$ cat src/rtl/pushdown_stack.sv
// -----------------------------------------------------------------------------
// pushdown_stack
//
// Synchronous LIFO of WIDTH-bit words, DEPTH entries deep. One operation is
// performed per rising clock edge when Enable is high: a push (PushPop=0) or
// a pop (PushPop=1). A push while Full and a pop while Empty are ignored. The
// popped word is registered on O and held until the next successful pop.
//
// Optional feature macro: PUSHDOWN_STACK_ERR_EN
//   When defined, adds the registered output Error. It pulses high for one
//   cycle after an enabled push while Full or an enabled pop while Empty.
//
// Ports:
//   CLK      in   1      clock, rising edge active
//   Reset    in   1      asynchronous active-low reset
//   Enable   in   1      operation enable; 0 holds all state
//   PushPop  in   1      0 = push, 1 = pop
//   I        in   WIDTH  data to push
//   O        out  WIDTH  registered data from the most recent pop
//   Empty    out  1      stack holds no entries
//   Full     out  1      stack holds DEPTH entries
//   Error    out  1      (PUSHDOWN_STACK_ERR_EN only) illegal-operation flag
// -----------------------------------------------------------------------------
module pushdown_stack #(
  parameter int WIDTH = 8,
  parameter int DEPTH = 8
) (
  input  logic             CLK,
  input  logic             Reset,
  input  logic             Enable,
  input  logic             PushPop,
  input  logic [WIDTH-1:0] I,
  output logic [WIDTH-1:0] O,
  output logic             Empty,
`ifdef PUSHDOWN_STACK_ERR_EN
  output logic             Full,
  output logic             Error
`else
  output logic             Full
`endif
);

  // Index width addresses mem; pointer width also represents the value DEPTH.
  localparam int AW  = $clog2(DEPTH);
  localparam int SPW = AW + 1;

  logic [WIDTH-1:0] mem_q [DEPTH];
  logic [SPW-1:0]   sp_q;
  logic [SPW-1:0]   sp_d;
  logic [WIDTH-1:0] o_q;
  logic [WIDTH-1:0] o_d;
  logic             wr_en_s;
  logic [AW-1:0]    wr_idx_s;
  logic [AW-1:0]    rd_idx_s;
  logic             empty_s;
  logic             full_s;
`ifdef PUSHDOWN_STACK_ERR_EN
  logic             err_q;
  logic             err_d;
`endif

  // Status flags decoded from the registered pointer.
  assign empty_s = (sp_q == {SPW{1'b0}});
  assign full_s  = (sp_q == SPW'(DEPTH));

  // Push writes at sp (always < DEPTH when not full); pop reads at sp-1
  // (always >= 0 when not empty), so truncation to AW bits is safe.
  assign wr_idx_s = sp_q[AW-1:0];
  assign rd_idx_s = AW'(sp_q - SPW'(1));

  // Next-state decode for pointer, output data and error flag.
  always_comb begin
    sp_d    = sp_q;
    o_d     = o_q;
    wr_en_s = 1'b0;
`ifdef PUSHDOWN_STACK_ERR_EN
    err_d   = 1'b0;
`endif
    if (Enable) begin
      if (!PushPop) begin
        if (!full_s) begin
          wr_en_s = 1'b1;
          sp_d    = sp_q + SPW'(1);
        end else begin
`ifdef PUSHDOWN_STACK_ERR_EN
          err_d = 1'b1;
`else
          sp_d  = sp_q;
`endif
        end
      end else begin
        if (!empty_s) begin
          o_d  = mem_q[rd_idx_s];
          sp_d = sp_q - SPW'(1);
        end else begin
`ifdef PUSHDOWN_STACK_ERR_EN
          err_d = 1'b1;
`else
          sp_d  = sp_q;
`endif
        end
      end
    end else begin
      sp_d = sp_q;
    end
  end

  // Pointer, output and error registers with asynchronous reset.
  always_ff @(posedge CLK or negedge Reset) begin
    if (!Reset) begin
      sp_q  <= {SPW{1'b0}};
      o_q   <= {WIDTH{1'b0}};
`ifdef PUSHDOWN_STACK_ERR_EN
      err_q <= 1'b0;
`endif
    end else begin
      sp_q  <= sp_d;
      o_q   <= o_d;
`ifdef PUSHDOWN_STACK_ERR_EN
      err_q <= err_d;
`endif
    end
  end

  // Storage array; contents are not cleared by reset, but a write is
  // suppressed while Reset is asserted so the reset cycle has no effect.
  always_ff @(posedge CLK) begin
    if (wr_en_s && Reset) begin
      mem_q[wr_idx_s] <= I;
    end
  end

  assign O     = o_q;
  assign Empty = empty_s;
  assign Full  = full_s;
`ifdef PUSHDOWN_STACK_ERR_EN
  assign Error = err_q;
`endif

endmodule

$ cat config.mk
export PLATFORM = asap7
export DESIGN_NAME = pushdown_stack
export DESIGN_NICKNAME = d
export VERILOG_FILES = /design/src/rtl/pushdown_stack.sv
export SDC_FILE = /design/constraint.sdc
export NUM_CORES = 1
export LEC_CHECK = 0
export BUFFER_PORTS_ARGS = -buffer_cell BUFx2_ASAP7_75t_R
export CORE_AREA = 1 1 11.1 11.3
export CORNER = TC
export DETAILED_ROUTE_END_ITERATION = 6
export DIE_AREA = 0 0 12.1 12.3
export GPL_ROUTABILITY_DRIVEN = 1
export MAX_ROUTING_LAYER = M5
export PLACE_DENSITY_LB_ADDON = 0.3
export SYNTH_ARGS = -nofsm -noshare
export SYNTH_HDL_FRONTEND = slang
export SYNTH_SLANG_ARGS = --single-unit
$ cat constraint.sdc
# times in ps, capacitances in fF
create_clock -name CLK -period 530 [get_ports CLK]
set_input_delay 79.5 -clock CLK [delete_from_list [all_inputs] [get_ports CLK]]
set_output_delay 79.5 -clock CLK [all_outputs]
set_load 10 [all_outputs]
==> reports/results.tsv, run 1 <==
stage	metric	value	unit
timing	fin_crit	412	ps
worst_hold_path	hp-class	primary input to async pin	
critical_path	crit_path_end_kind	flop	
timing	worst_slew_pin_slew	167	ps
drt	via_per_inst	6.73	
logic_synthesis	synth.cell_area	54.6	um^2
drt	postRouteAntennaNets	0	
clock_network	cts_sinks	76	
clock_network	ctsLongestPathBuffers	2	
drt	drt-initial-drc-count	78	
die	io-pin-count	22	
timing	timing.clock.skew	6.81	ps
power_and_ir_drop	combPwrFrac	45.1	%
power_and_ir_drop	cellPowerDensity	15300	nW/um^2
die	start_util	54.4	%
finish	final_net_count	434	
timing	max_freq	2.43	GHz
finish	diodes	0	
power_and_ir_drop	switching_fraction_of_total_power	36.0	%
clock_network	root_buffer	BUFx2	
die	die_height	12.3	um
critical_path	crit_required	581	ps
die	horiz_die_dim	12.1	um
timing	finalSetupTns	0	ps
logic_synthesis	synthDominantAreaCellType	DFFHQNx1	
logic_synthesis	number_of_warning_messages_in_the_yosys_log	1	
timing	finalSetupViolations	0	
drt	drt_pass1_iterations	4	
critical_path	worstSetupPathType	flop to flop	
finish	syn_to_final_growth	5.31	%
global_routing	grt_start_max_net_pins	57	
clock_network	cts_hold_buf	0	
logic_synthesis	yosys_register_bits	76	
power_and_ir_drop	leak	43.4	nW
placed_design	place.detailed.hpwl	609	um
power_and_ir_drop	ir_drop	6330	uV
logic_synthesis	synth.top_cell.area_share	34.2	%
timing	final-max-slew-violation-count	0	
drt	routed_wire_length_per_instance	1.79	um
logic_synthesis	synthCells	406	
power_and_ir_drop	cell_internal_pwr	0.000562	W
die	core	100	um^2
drt	drc_errors	0	
power_and_ir_drop	clockPowerShare	11.9	%
global_routing	globalRouteTotalUtil	10.0	%
clock_network	tritoncts	built	
status	outcome	completed	
critical_path	worst_setup_path_start_kind	flop	
placed_design	gp_routability_congestion	0.578	
power_and_ir_drop	switchingPower	0.000317	W
timing	final_min_period_over_clock_period	77.7	%
logic_synthesis	post_synthesis_cell_type_count	33	
logic_synthesis	synth_area_per_cell	0.134	um^2
critical_path	worst-path-max-fanout	23	
clock_network	post_cts_resized	0	
die	fp.dieArea	149	um^2
finish	fillCellCount	524	
global_routing	grt_pass1_wl	1.48	mm
timing	setup_repair_after_global_routing_missed_its_margin	no	
logic_synthesis	seq_area_frac_synth	42.5	%
critical_path	minimum_setup_slack_among_reg_to_reg_paths	118	ps
finish	fin_area	57.5	um^2
critical_path	crit_arrival	463	ps
drt	num_vias	3372	
clock_network	clock_latency	66	ps
placed_design	placed_area	55.9	um^2
placed_design	io_buffers	21	
logic_synthesis	synth.top_cells.by_area	DFFHQNx1 (34%), NAND2x1 (11%), DFFASRHQNx1 (8.3%)	
clock_network	count_of_h_tree_levels_built_during_cts	3	
clock_network	numCtsBuffers	9	
power_and_ir_drop	power.sequential.fraction	43.0	%
drt	postRouteWirelength	897	um
clock_network	cts.reportedPaths.clkPinSlew	39	ps
timing	hold_violations_final	0	
clock_network	post-cts-setup-buffers	0	
global_routing	grt.overflow.total	0	
global_routing	grt_pass1_vias	3058	
die	fp-row-count	37	
timing	relative_slew_slack	47.9	%
finish	layout-drive-gt1-share	33.0	%
flow_run	timing.max_cap.violations	0	
==> sequential cells by signal, indices dropped and copies added (netlist names) <==
signal,flops
O,8
mem_q,64
sp_q,4
==> cells by family after synthesis <==
group,after synthesis,share of synthesized area (%)
AND/OR/NAND/NOR,138,23.8
XOR/XNOR,3,0.881
flip-flops,76,42.5
other,1,0.0801
AO/OA/AOI/OAI,117,23.8
buffers and inverters,71,8.89
==> Yosys cell counts (all sizes together) <==
| master | n |
|---|---|
| NAND2 | 68 |
| DFFHQN | 64 |
| INV | 43 |
| OA21 | 41 |
| AO21 | 31 |
| NOR2 | 29 |
| BUF | 28 |
| OA211 | 25 |
| AND2 | 15 |
| DFFASRHQN | 12 |
| OR3 | 9 |
| AOI21 | 8 |
| OR4 | 7 |
| AO31 | 5 |
| OA222 | 5 |
| AND5 | 2 |
| NAND3 | 2 |
| OR2 | 2 |
| OR5 | 2 |
| XNOR2 | 2 |
| AND3 | 1 |
| AND4 | 1 |
| AO32 | 1 |
| OAI21 | 1 |
| TIEHI | 1 |
| XOR2 | 1 |
==> layout by cell type (no fill, tap or decap), types with 2 or more instances in the layout <==
| master | instances |
|---|---|
| AND5x2 | 2 |
| INVx1 | 42 |
| AND2x2 | 15 |
| AO31x2 | 5 |
| DFFHQNx1 | 64 |
| TIEHIx1 | 12 |
| OR4x1 | 7 |
| OA211x2 | 25 |
| XNOR2x2 | 2 |
| OR3x1 | 9 |
| BUFx2 | 31 |
| NOR2x1 | 28 |
| OA222x2 | 5 |
| OA21x2 | 41 |
| OR5x2 | 2 |
| AO21x1 | 31 |
| BUFx10 | 3 |
| NAND2x1 | 68 |
| AOI21x1 | 8 |
| DFFASRHQNx1 | 12 |
| NAND3x1 | 2 |
| INVx3 | 2 |
==> area by class of cell <==
cell class / instances / area (um^2) / share of cell area, %
clock inverters: 2 / 0.146 / 0.254
tie cells: 12 / 0.525 / 0.913
multi-input cells: 258 / 26.5 / 46.1
repair buffers: 22 / 1.62 / 2.81
well taps: 74 / 2.16 / 3.75
flip-flops and latches: 76 / 23.2 / 40.4
inverters: 43 / 1.90 / 3.30
clock buffers: 14 / 1.46 / 2.54
==> final timing paths <==
kind | start | depth (start not counted) | end
max in group asynchronous | Reset | 1 | sp_q[0]
worst max register to register | sp_q[0] | 4 | mem_q[2][6]
worst max-delay path | sp_q[0] | 4 | mem_q[2][6]
min in group CLK | I[2] | 2 | mem_q[7][2]
worst min-delay path | Reset | 1 | O[7]
worst min register to register | mem_q[0][2] | 2 | mem_q[0][2]
==> critical path: stages (launching register included) <==
cell         delay (ps)
DFFASRHQNx1         132
INVx1                97
OR4x1               108
NAND2x1              29
OA21x2               25
==> per-layer routing <==
layer  vias to the layer above  GRT usage, %  routed length, um
M4                          23          2.47                 68
M1                        1373             -                  -
M2                        1828          18.4                383
M3                         148          14.7                426
M7                           -             -                  0
M6                           0             -                  0
M5                           0          2.15                 18
==> through the flow <==
| step | worst slack [ps] | hold WS [ps] | utilization [%] | power (W) | cells |
|---|---|---|---|---|---|
| 6_report | 118 | 11.7 | 57.3 | 0.000878 | 501 |
| 5_1_grt | 103 | 8.05 | 57.3 | 0.000908 | 501 |
| 4_1_cts | 123 | 12.0 | 57.3 | 0.000880 | 501 |
| 3_5_place_dp | 126 | 65.0 | 55.7 | 0.000782 | 485 |
| 3_3_place_gp | 133 | 65.0 | 55.7 | 0.000778 | 485 |
| 2_1_floorplan | 265 | 58.3 | - | 0.000753 | 417 |
==> power by group through the flow <==
| stage | Clock, W | Combinational, W | Sequential, W |
|---|---|---|---|
| 2_1_floorplan | 0 | 0.000381 | 0.000372 |
| 3_3_place_gp | 0 | 0.000392 | 0.000386 |
| 3_5_place_dp | 0 | 0.000396 | 0.000386 |
| 4_1_cts | 0.000105 | 0.000397 | 0.000378 |
| 5_1_grt | 0.000110 | 0.000415 | 0.000383 |
| 6_report | 0.000104 | 0.000396 | 0.000378 |
Note: power is estimated with default switching activity, not from simulation.
==> run 2, diff against run 1 <==
==> constraint.sdc (replaced) <==
# times in ps, capacitances in fF
create_clock -name CLK -period 430 [get_ports CLK]
set_input_delay 64.5 -clock CLK [delete_from_list [all_inputs] [get_ports CLK]]
set_output_delay 64.5 -clock CLK [all_outputs]
set_load 10 [all_outputs]
==> reports/results.tsv, run 2 (synthesized netlist as in run 1, its figures left out) <==
stage	metric	value	unit	change
critical_path	crit_arrival	290	ps	was 463 ps
critical_path	cpPeakStageDelay	86	ps	was 132 ps
critical_path	cp-endpoint	Empty		was mem_q[2][6]
drt	routed_wire_length_per_instance	1.82	um	was 1.79 um
timing	hold_violations_final	0		unchanged
drt	num_vias	3402		was 3,372
finish	fillCellCount	576		was 524
drt	drt_pass1_iterations	4		unchanged
clock_network	clock_latency	66	ps	about the same
placed_design	placed_area	56.2	um^2	was 55.9 um^2
timing	final_min_period_over_clock_period	82.4	%	
global_routing	grt_pass1_wl	1.52	mm	was 1.48 mm
critical_path	crit_path_end_kind	primary output		was flop
die	core	100	um^2	unchanged
worst_hold_path	hp-class	primary input to async pin		unchanged
finish	final_net_count	438		was 434
drt	postRouteAntennaNets	0		unchanged
power_and_ir_drop	ir_drop	5760	uV	was 6330 uV
placed_design	gp_routability_congestion	0.593		was 0.578
finish	layout-drive-gt1-share	33.6	%	was 33.0%
timing	layout_setup_ws	75.6	ps	was 118 ps
clock_network	ctsLongestPathBuffers	2		unchanged
drt	via_per_inst	6.74		was 6.73
critical_path	worstSetupPathType	flop to primary output		was flop to flop
timing	finalSetupViolations	0		unchanged
flow_run	timing.max_cap.violations	0		unchanged
die	io-pin-count	22		unchanged
critical_path	crit_path_top_delay_cell	DFFASRHQNx1		unchanged
timing	final-max-slew-violation-count	0		unchanged
critical_path	minimum_setup_slack_among_reg_to_reg_paths	101	ps	was 118 ps
placed_design	place.detailed.hpwl	625	um	was 609 um
global_routing	grt_pass1_vias	3203		was 3,058
die	fp-row-count	37		unchanged
clock_network	cts_sinks	76		unchanged
clock_network	cts.reportedPaths.clkPinSlew	38	ps	was 39 ps
finish	largest_reg_flops	64		unchanged
finish	final_common_cell	NAND2x1		unchanged
critical_path	worst_setup_path_start_kind	flop		unchanged
die	horiz_die_dim	12.1	um	unchanged
critical_path	crit_required	366	ps	was 581 ps
drt	drc_errors	0		unchanged
drt	drt-initial-drc-count	107		was 78
die	die_height	12.3	um	unchanged
critical_path	rr_endpoint	mem_q[2][4]		was mem_q[2][6]
clock_network	numCtsBuffers	9		unchanged
critical_path	source_of_the_worst_register_to_register_timing_path	sp_q[0]		unchanged
timing	fin_crit	354	ps	
clock_network	tritoncts	built		unchanged
timing	finalSetupTns	0	ps	unchanged
timing	setup_repair_after_global_routing_missed_its_margin	no		unchanged
timing	timing.clock.skew	7.11	ps	was 6.81 ps
timing	hold_slack	13.7	ps	was 11.7 ps
placed_design	io_buffers	21		unchanged
drt	postRouteWirelength	921	um	was 897 um
power_and_ir_drop	leak	43.8	nW	was 43.4 nW
finish	regMostFlops	mem_q		unchanged
clock_network	root_buffer	BUFx2		unchanged
timing	max_freq	2.82	GHz	
global_routing	globalRouteTotalUtil	10.4	%	was 10.0%
critical_path	worst-path-max-fanout	15		was 23
finish	diodes	0		unchanged
critical_path	worstSetupStartpoint	sp_q[0]		unchanged
timing	relative_slew_slack	53.2	%	was 47.9%
placed_design	pre_cts_ws	109	ps	was 126 ps
die	fp.dieArea	149	um^2	unchanged
clock_network	count_of_h_tree_levels_built_during_cts	3		unchanged
clock_network	post_cts_resized	0		unchanged
finish	commonest_cells_after_routing_fill_and_taps_aside	NAND2x1 (68), DFFHQNx1 (64), INVx1 (42)		unchanged
finish	fin_area	57.8	um^2	was 57.5 um^2
finish	syn_to_final_growth	5.93	%	was 5.31%
timing	worst_slew_pin_slew	150	ps	was 167 ps
status	outcome	completed		unchanged
power_and_ir_drop	cellPowerDensity	18800	nW/um^2	was 15,300 nW/um^2
global_routing	grt_start_max_net_pins	30		was 57
global_routing	grt.overflow.total	0		unchanged
die	start_util	54.4	%	unchanged
critical_path	crit_chain	BUFx3 > AND4x2 > BUFx2		was INVx1 > OR4x1 > NAND2x1 > OA21x2
critical_path	timing.reg2reg.worst_path_depth	4		unchanged
[run 2: layout make-up]
class                           instances  area, um^2  area share, %
Timing Repair Buffer                   26        1.95           3.38
Sequential cell                        76        23.2           40.1
Clock buffer                           16        1.60           2.77
Tie cell                               12       0.525          0.907
Inverter                               43        1.90           3.28
Multi-Input combinational cell        258        26.5           45.8
Tap cell                               74        2.16           3.73
[run 2: stage by stage]
step | cells | power (W) | util, %
2_1_floorplan | 417 | 0.000928 | -
3_3_place_gp | 488 | 0.000964 | 56.0
3_5_place_dp | 488 | 0.000969 | 56.0
4_1_cts | 505 | 0.00109 | 57.6
5_1_grt | 505 | 0.00113 | 57.6
6_report | 505 | 0.00109 | 57.6
[run 2: routing by layer]
metal | GRT usage (%) | wire, um | up-vias
M5 | 2.52 | 20 | 0
M1 | - | - | 1381
M4 | 2.05 | 60 | 23
M2 | 18.6 | 395 | 1849
M7 | - | 0 | -
M6 | - | 0 | 0
M3 | 15.8 | 443 | 149
[run 2: report_power, final]
| part | internal (W) | switching [W] | total [W] | leakage (nW) |
|---|---|---|---|---|
| clock | 0.0000609 | 0.0000689 | 0.000130 | 1.88 |
| combinational | 0.000254 | 0.000245 | 0.000499 | 25.5 |
| sequential | 0.000383 | 0.0000768 | 0.000460 | 16.5 |
| total | 0.000698 | 0.000391 | 0.00109 | 43.8 |
[run 2: worst min-delay path by stage]
stage / end / from / slack, ps
CTS: O[4] / Reset / 13
finish: O[1] / Reset / 14
global route: O[4] / Reset / 8
global placement: mem_q[0][1] / mem_q[0][1] / 65
floorplan: O[0] / Reset / 43
detailed placement: mem_q[0][0] / mem_q[0][0] / 65
[run 2: repair_timing]
item | 4_1_cts | 5_1_grt
setup buffers | 0 | 0
hold endpoints to repair | 9 | 0
hold buffers | 1 | 0
[run 2: critical path: cells and delay by family, from the launching register on]
kind	cells	cell delay, ps
flops	1	86
simple gates	1	48
buf+inv	2	85
==> run 3, diff against run 2 <==
==> constraint.sdc (replaced) <==
# times in ps, capacitances in fF
create_clock -name CLK -period 330 [get_ports CLK]
set_input_delay 49.5 -clock CLK [delete_from_list [all_inputs] [get_ports CLK]]
set_output_delay 49.5 -clock CLK [all_outputs]
set_load 10 [all_outputs]
==> reports/results.tsv, run 3 (synthesized netlist as in run 1, its figures left out) <==
stage	metric	value	unit	change
status	outcome	completed		unchanged
timing	relative_slew_slack	71.0	%	was 53.2%
timing	hold_violations_final	0		unchanged
timing	final_min_period_over_clock_period	95.8	%	
critical_path	crit_required	281	ps	was 366 ps
global_routing	grt_pass1_wl	1.55	mm	was 1.52 mm
clock_network	ctsLongestPathBuffers	2		unchanged
drt	drt-initial-drc-count	122		was 107
finish	final_common_cell	NAND2x1		unchanged
critical_path	worst-path-max-fanout	9		was 15
finish	fillCellCount	533		was 576
clock_network	cts_sinks	76		unchanged
die	fp.dieArea	149	um^2	unchanged
finish	regArea	23.2	um^2	unchanged
die	die_height	12.3	um	unchanged
drt	num_vias	3570		was 3,402
worst_hold_path	timing.hold.worst.start	I[6]		
critical_path	worstSetupPathType	flop to primary output		unchanged
power_and_ir_drop	cellPowerDensity	24500	nW/um^2	was 18,800 nW/um^2
finish	area_used_by_multi_input_combinational_logic	26.5	um^2	unchanged
clock_network	clock_latency	67	ps	was 66 ps
die	horiz_die_dim	12.1	um	unchanged
timing	worst_slew_pin_slew	92.7	ps	was 150 ps
global_routing	grt_start_max_net_pins	26		was 30
worst_hold_path	hp-class	primary input to flop		was primary input to async pin
placed_design	placed_area	56.8	um^2	was 56.2 um^2
timing	max_freq	3.16	GHz	
finish	commonest_cells_after_routing_fill_and_taps_aside	NAND2x1 (68), DFFHQNx1 (64), INVx1 (42)		unchanged
drt	routed_wire_length_per_instance	1.85	um	was 1.82 um
worst_hold_path	worstHoldEndpoint	mem_q[7][6]		
drt	postRouteAntennaNets	0		unchanged
worst_hold_path	worst_hold_path.num_cells	2		
placed_design	place.detailed.hpwl	642	um	was 625 um
die	io-pin-count	22		unchanged
clock_network	numCtsBuffers	9		unchanged
timing	timing.clock.skew	6.54	ps	was 7.11 ps
drt	detailroute.wirelength.m3	430	um	was 443 um
global_routing	grt_pass1_vias	3118		was 3,203
critical_path	rr_endpoint	mem_q[7][5]		was mem_q[2][4]
global_routing	globalRouteTotalUtil	10.6	%	was 10.4%
drt	postRouteWirelength	949	um	was 921 um
critical_path	crit_path_end_kind	primary output		unchanged
drt	detailroute.wirelength.m4	79	um	was 60 um
die	start_util	54.4	%	unchanged
critical_path	crit_arrival	267	ps	was 290 ps
critical_path	worst_setup_path_start_kind	flop		unchanged
global_routing	grt.overflow.total	0		unchanged
timing	finalSetupTns	0	ps	unchanged
clock_network	tritoncts	built		unchanged
finish	syn_to_final_growth	7.29	%	was 5.93%
finish	final_net_count	446		was 438
placed_design	io_buffers	21		unchanged
clock_network	count_of_h_tree_levels_built_during_cts	3		unchanged
clock_network	root_buffer	BUFx2		unchanged
drt	drc_errors	0		unchanged
finish	regMostFlops	mem_q		unchanged
clock_network	cts.reportedPaths.clkPinSlew	43	ps	was 38 ps
timing	setup_repair_after_global_routing_missed_its_margin	no		unchanged
power_and_ir_drop	total_power	0.00144	W	was 0.00109 W
finish	diodes	0		unchanged
placed_design	gp_routability_congestion	0.566		was 0.593
timing	fin_crit	316	ps	
finish	largest_reg_flops	64		unchanged
drt	wl_m2	421	um	was 395 um
timing	final-max-slew-violation-count	0		unchanged
drt	via_per_inst	6.96		was 6.74
die	core	100	um^2	unchanged
critical_path	timing.reg2reg.worst_path_depth	5		was 4
critical_path	minimum_setup_slack_among_reg_to_reg_paths	28	ps	was 101 ps
power_and_ir_drop	ir_drop	7780	uV	was 5760 uV
finish	fin_area	58.6	um^2	was 57.8 um^2
power_and_ir_drop	leak	45.1	nW	was 43.8 nW
timing	finalSetupViolations	0		unchanged
drt	maxUsedRoutingLayer	M5		unchanged
drt	drt_pass1_iterations	4		unchanged
finish	layout-drive-gt1-share	34.9	%	was 33.6%
die	fp-row-count	37		unchanged
critical_path	source_of_the_worst_register_to_register_timing_path	sp_q[1]		was sp_q[0]
flow_run	timing.max_cap.violations	0		unchanged
-- run 3: changes by cell type in the layout (fill, tap and decap cells not counted), sizes merged --
cell / change
BUF: +3
INV: +5
-- run 3: worst max-delay path, cell delays in order (launching register included) --
cell and delay, ps:
DFFASRHQNx1 102, AND4x2 56, BUFx2 41
-- run 3: worst max path at each step --
stage | from | to | slack [ps] | cells after the start
floorplan | sp_q[0] | mem_q[5][5] | 74 | 6
detailed placement | sp_q[1] | mem_q[7][4] | 38 | 5
global route | sp_q[2] | Empty | 5 | 2
CTS | sp_q[2] | Empty | 13 | 2
finish | sp_q[2] | Empty | 14 | 2
global placement | sp_q[1] | mem_q[7][6] | 43 | 4
-- run 3: what timing repair did --
| action | 4_1_cts | 5_1_grt |
|---|---|---|
| hold buffers | 2 | 0 |
| resized for setup | 0 | 0 |
| endpoints found under the hold margin | 1 | 0 |
| setup buffers | 0 | 0 |
-- run 3: layout make-up --
type,count,share of cell area (%)
inverter,43,3.24
tap,74,3.68
timing repair buffer,34,4.50
multi-input combinational,258,45.2
tie,12,0.896
sequential,76,39.6
clock buffer,11,2.22
clock inverter,5,0.622
-- run 3: where the power goes --
part,switching [W],internal [W]
Combinational,0.000319,0.000339
Sequential,0.000104,0.000499
Clock,0.0000998,0.0000762
Total,0.000523,0.000914
-- run 3: stage by stage --
stage / hold slack, ps / worst slack, ps / instances / util (%)
floorplan: 28.3 / 73.9 / 417 / -
global placement: 48.1 / 42.6 / 495 / 56.6
detailed placement: 48.2 / 37.5 / 495 / 56.6
CTS: 6.81 / 13.2 / 513 / 58.4
global route: 1.69 / 4.95 / 513 / 58.4
finish: 8.74 / 14.0 / 513 / 58.4
-- run 3: metal layers --
metal	global-route usage [%]	vias to the layer above
M7	-	-
M6	-	0
M5	2.21	0
M4	2.15	20
M3	14.9	189
M2	20.5	1964
M1	-	1397
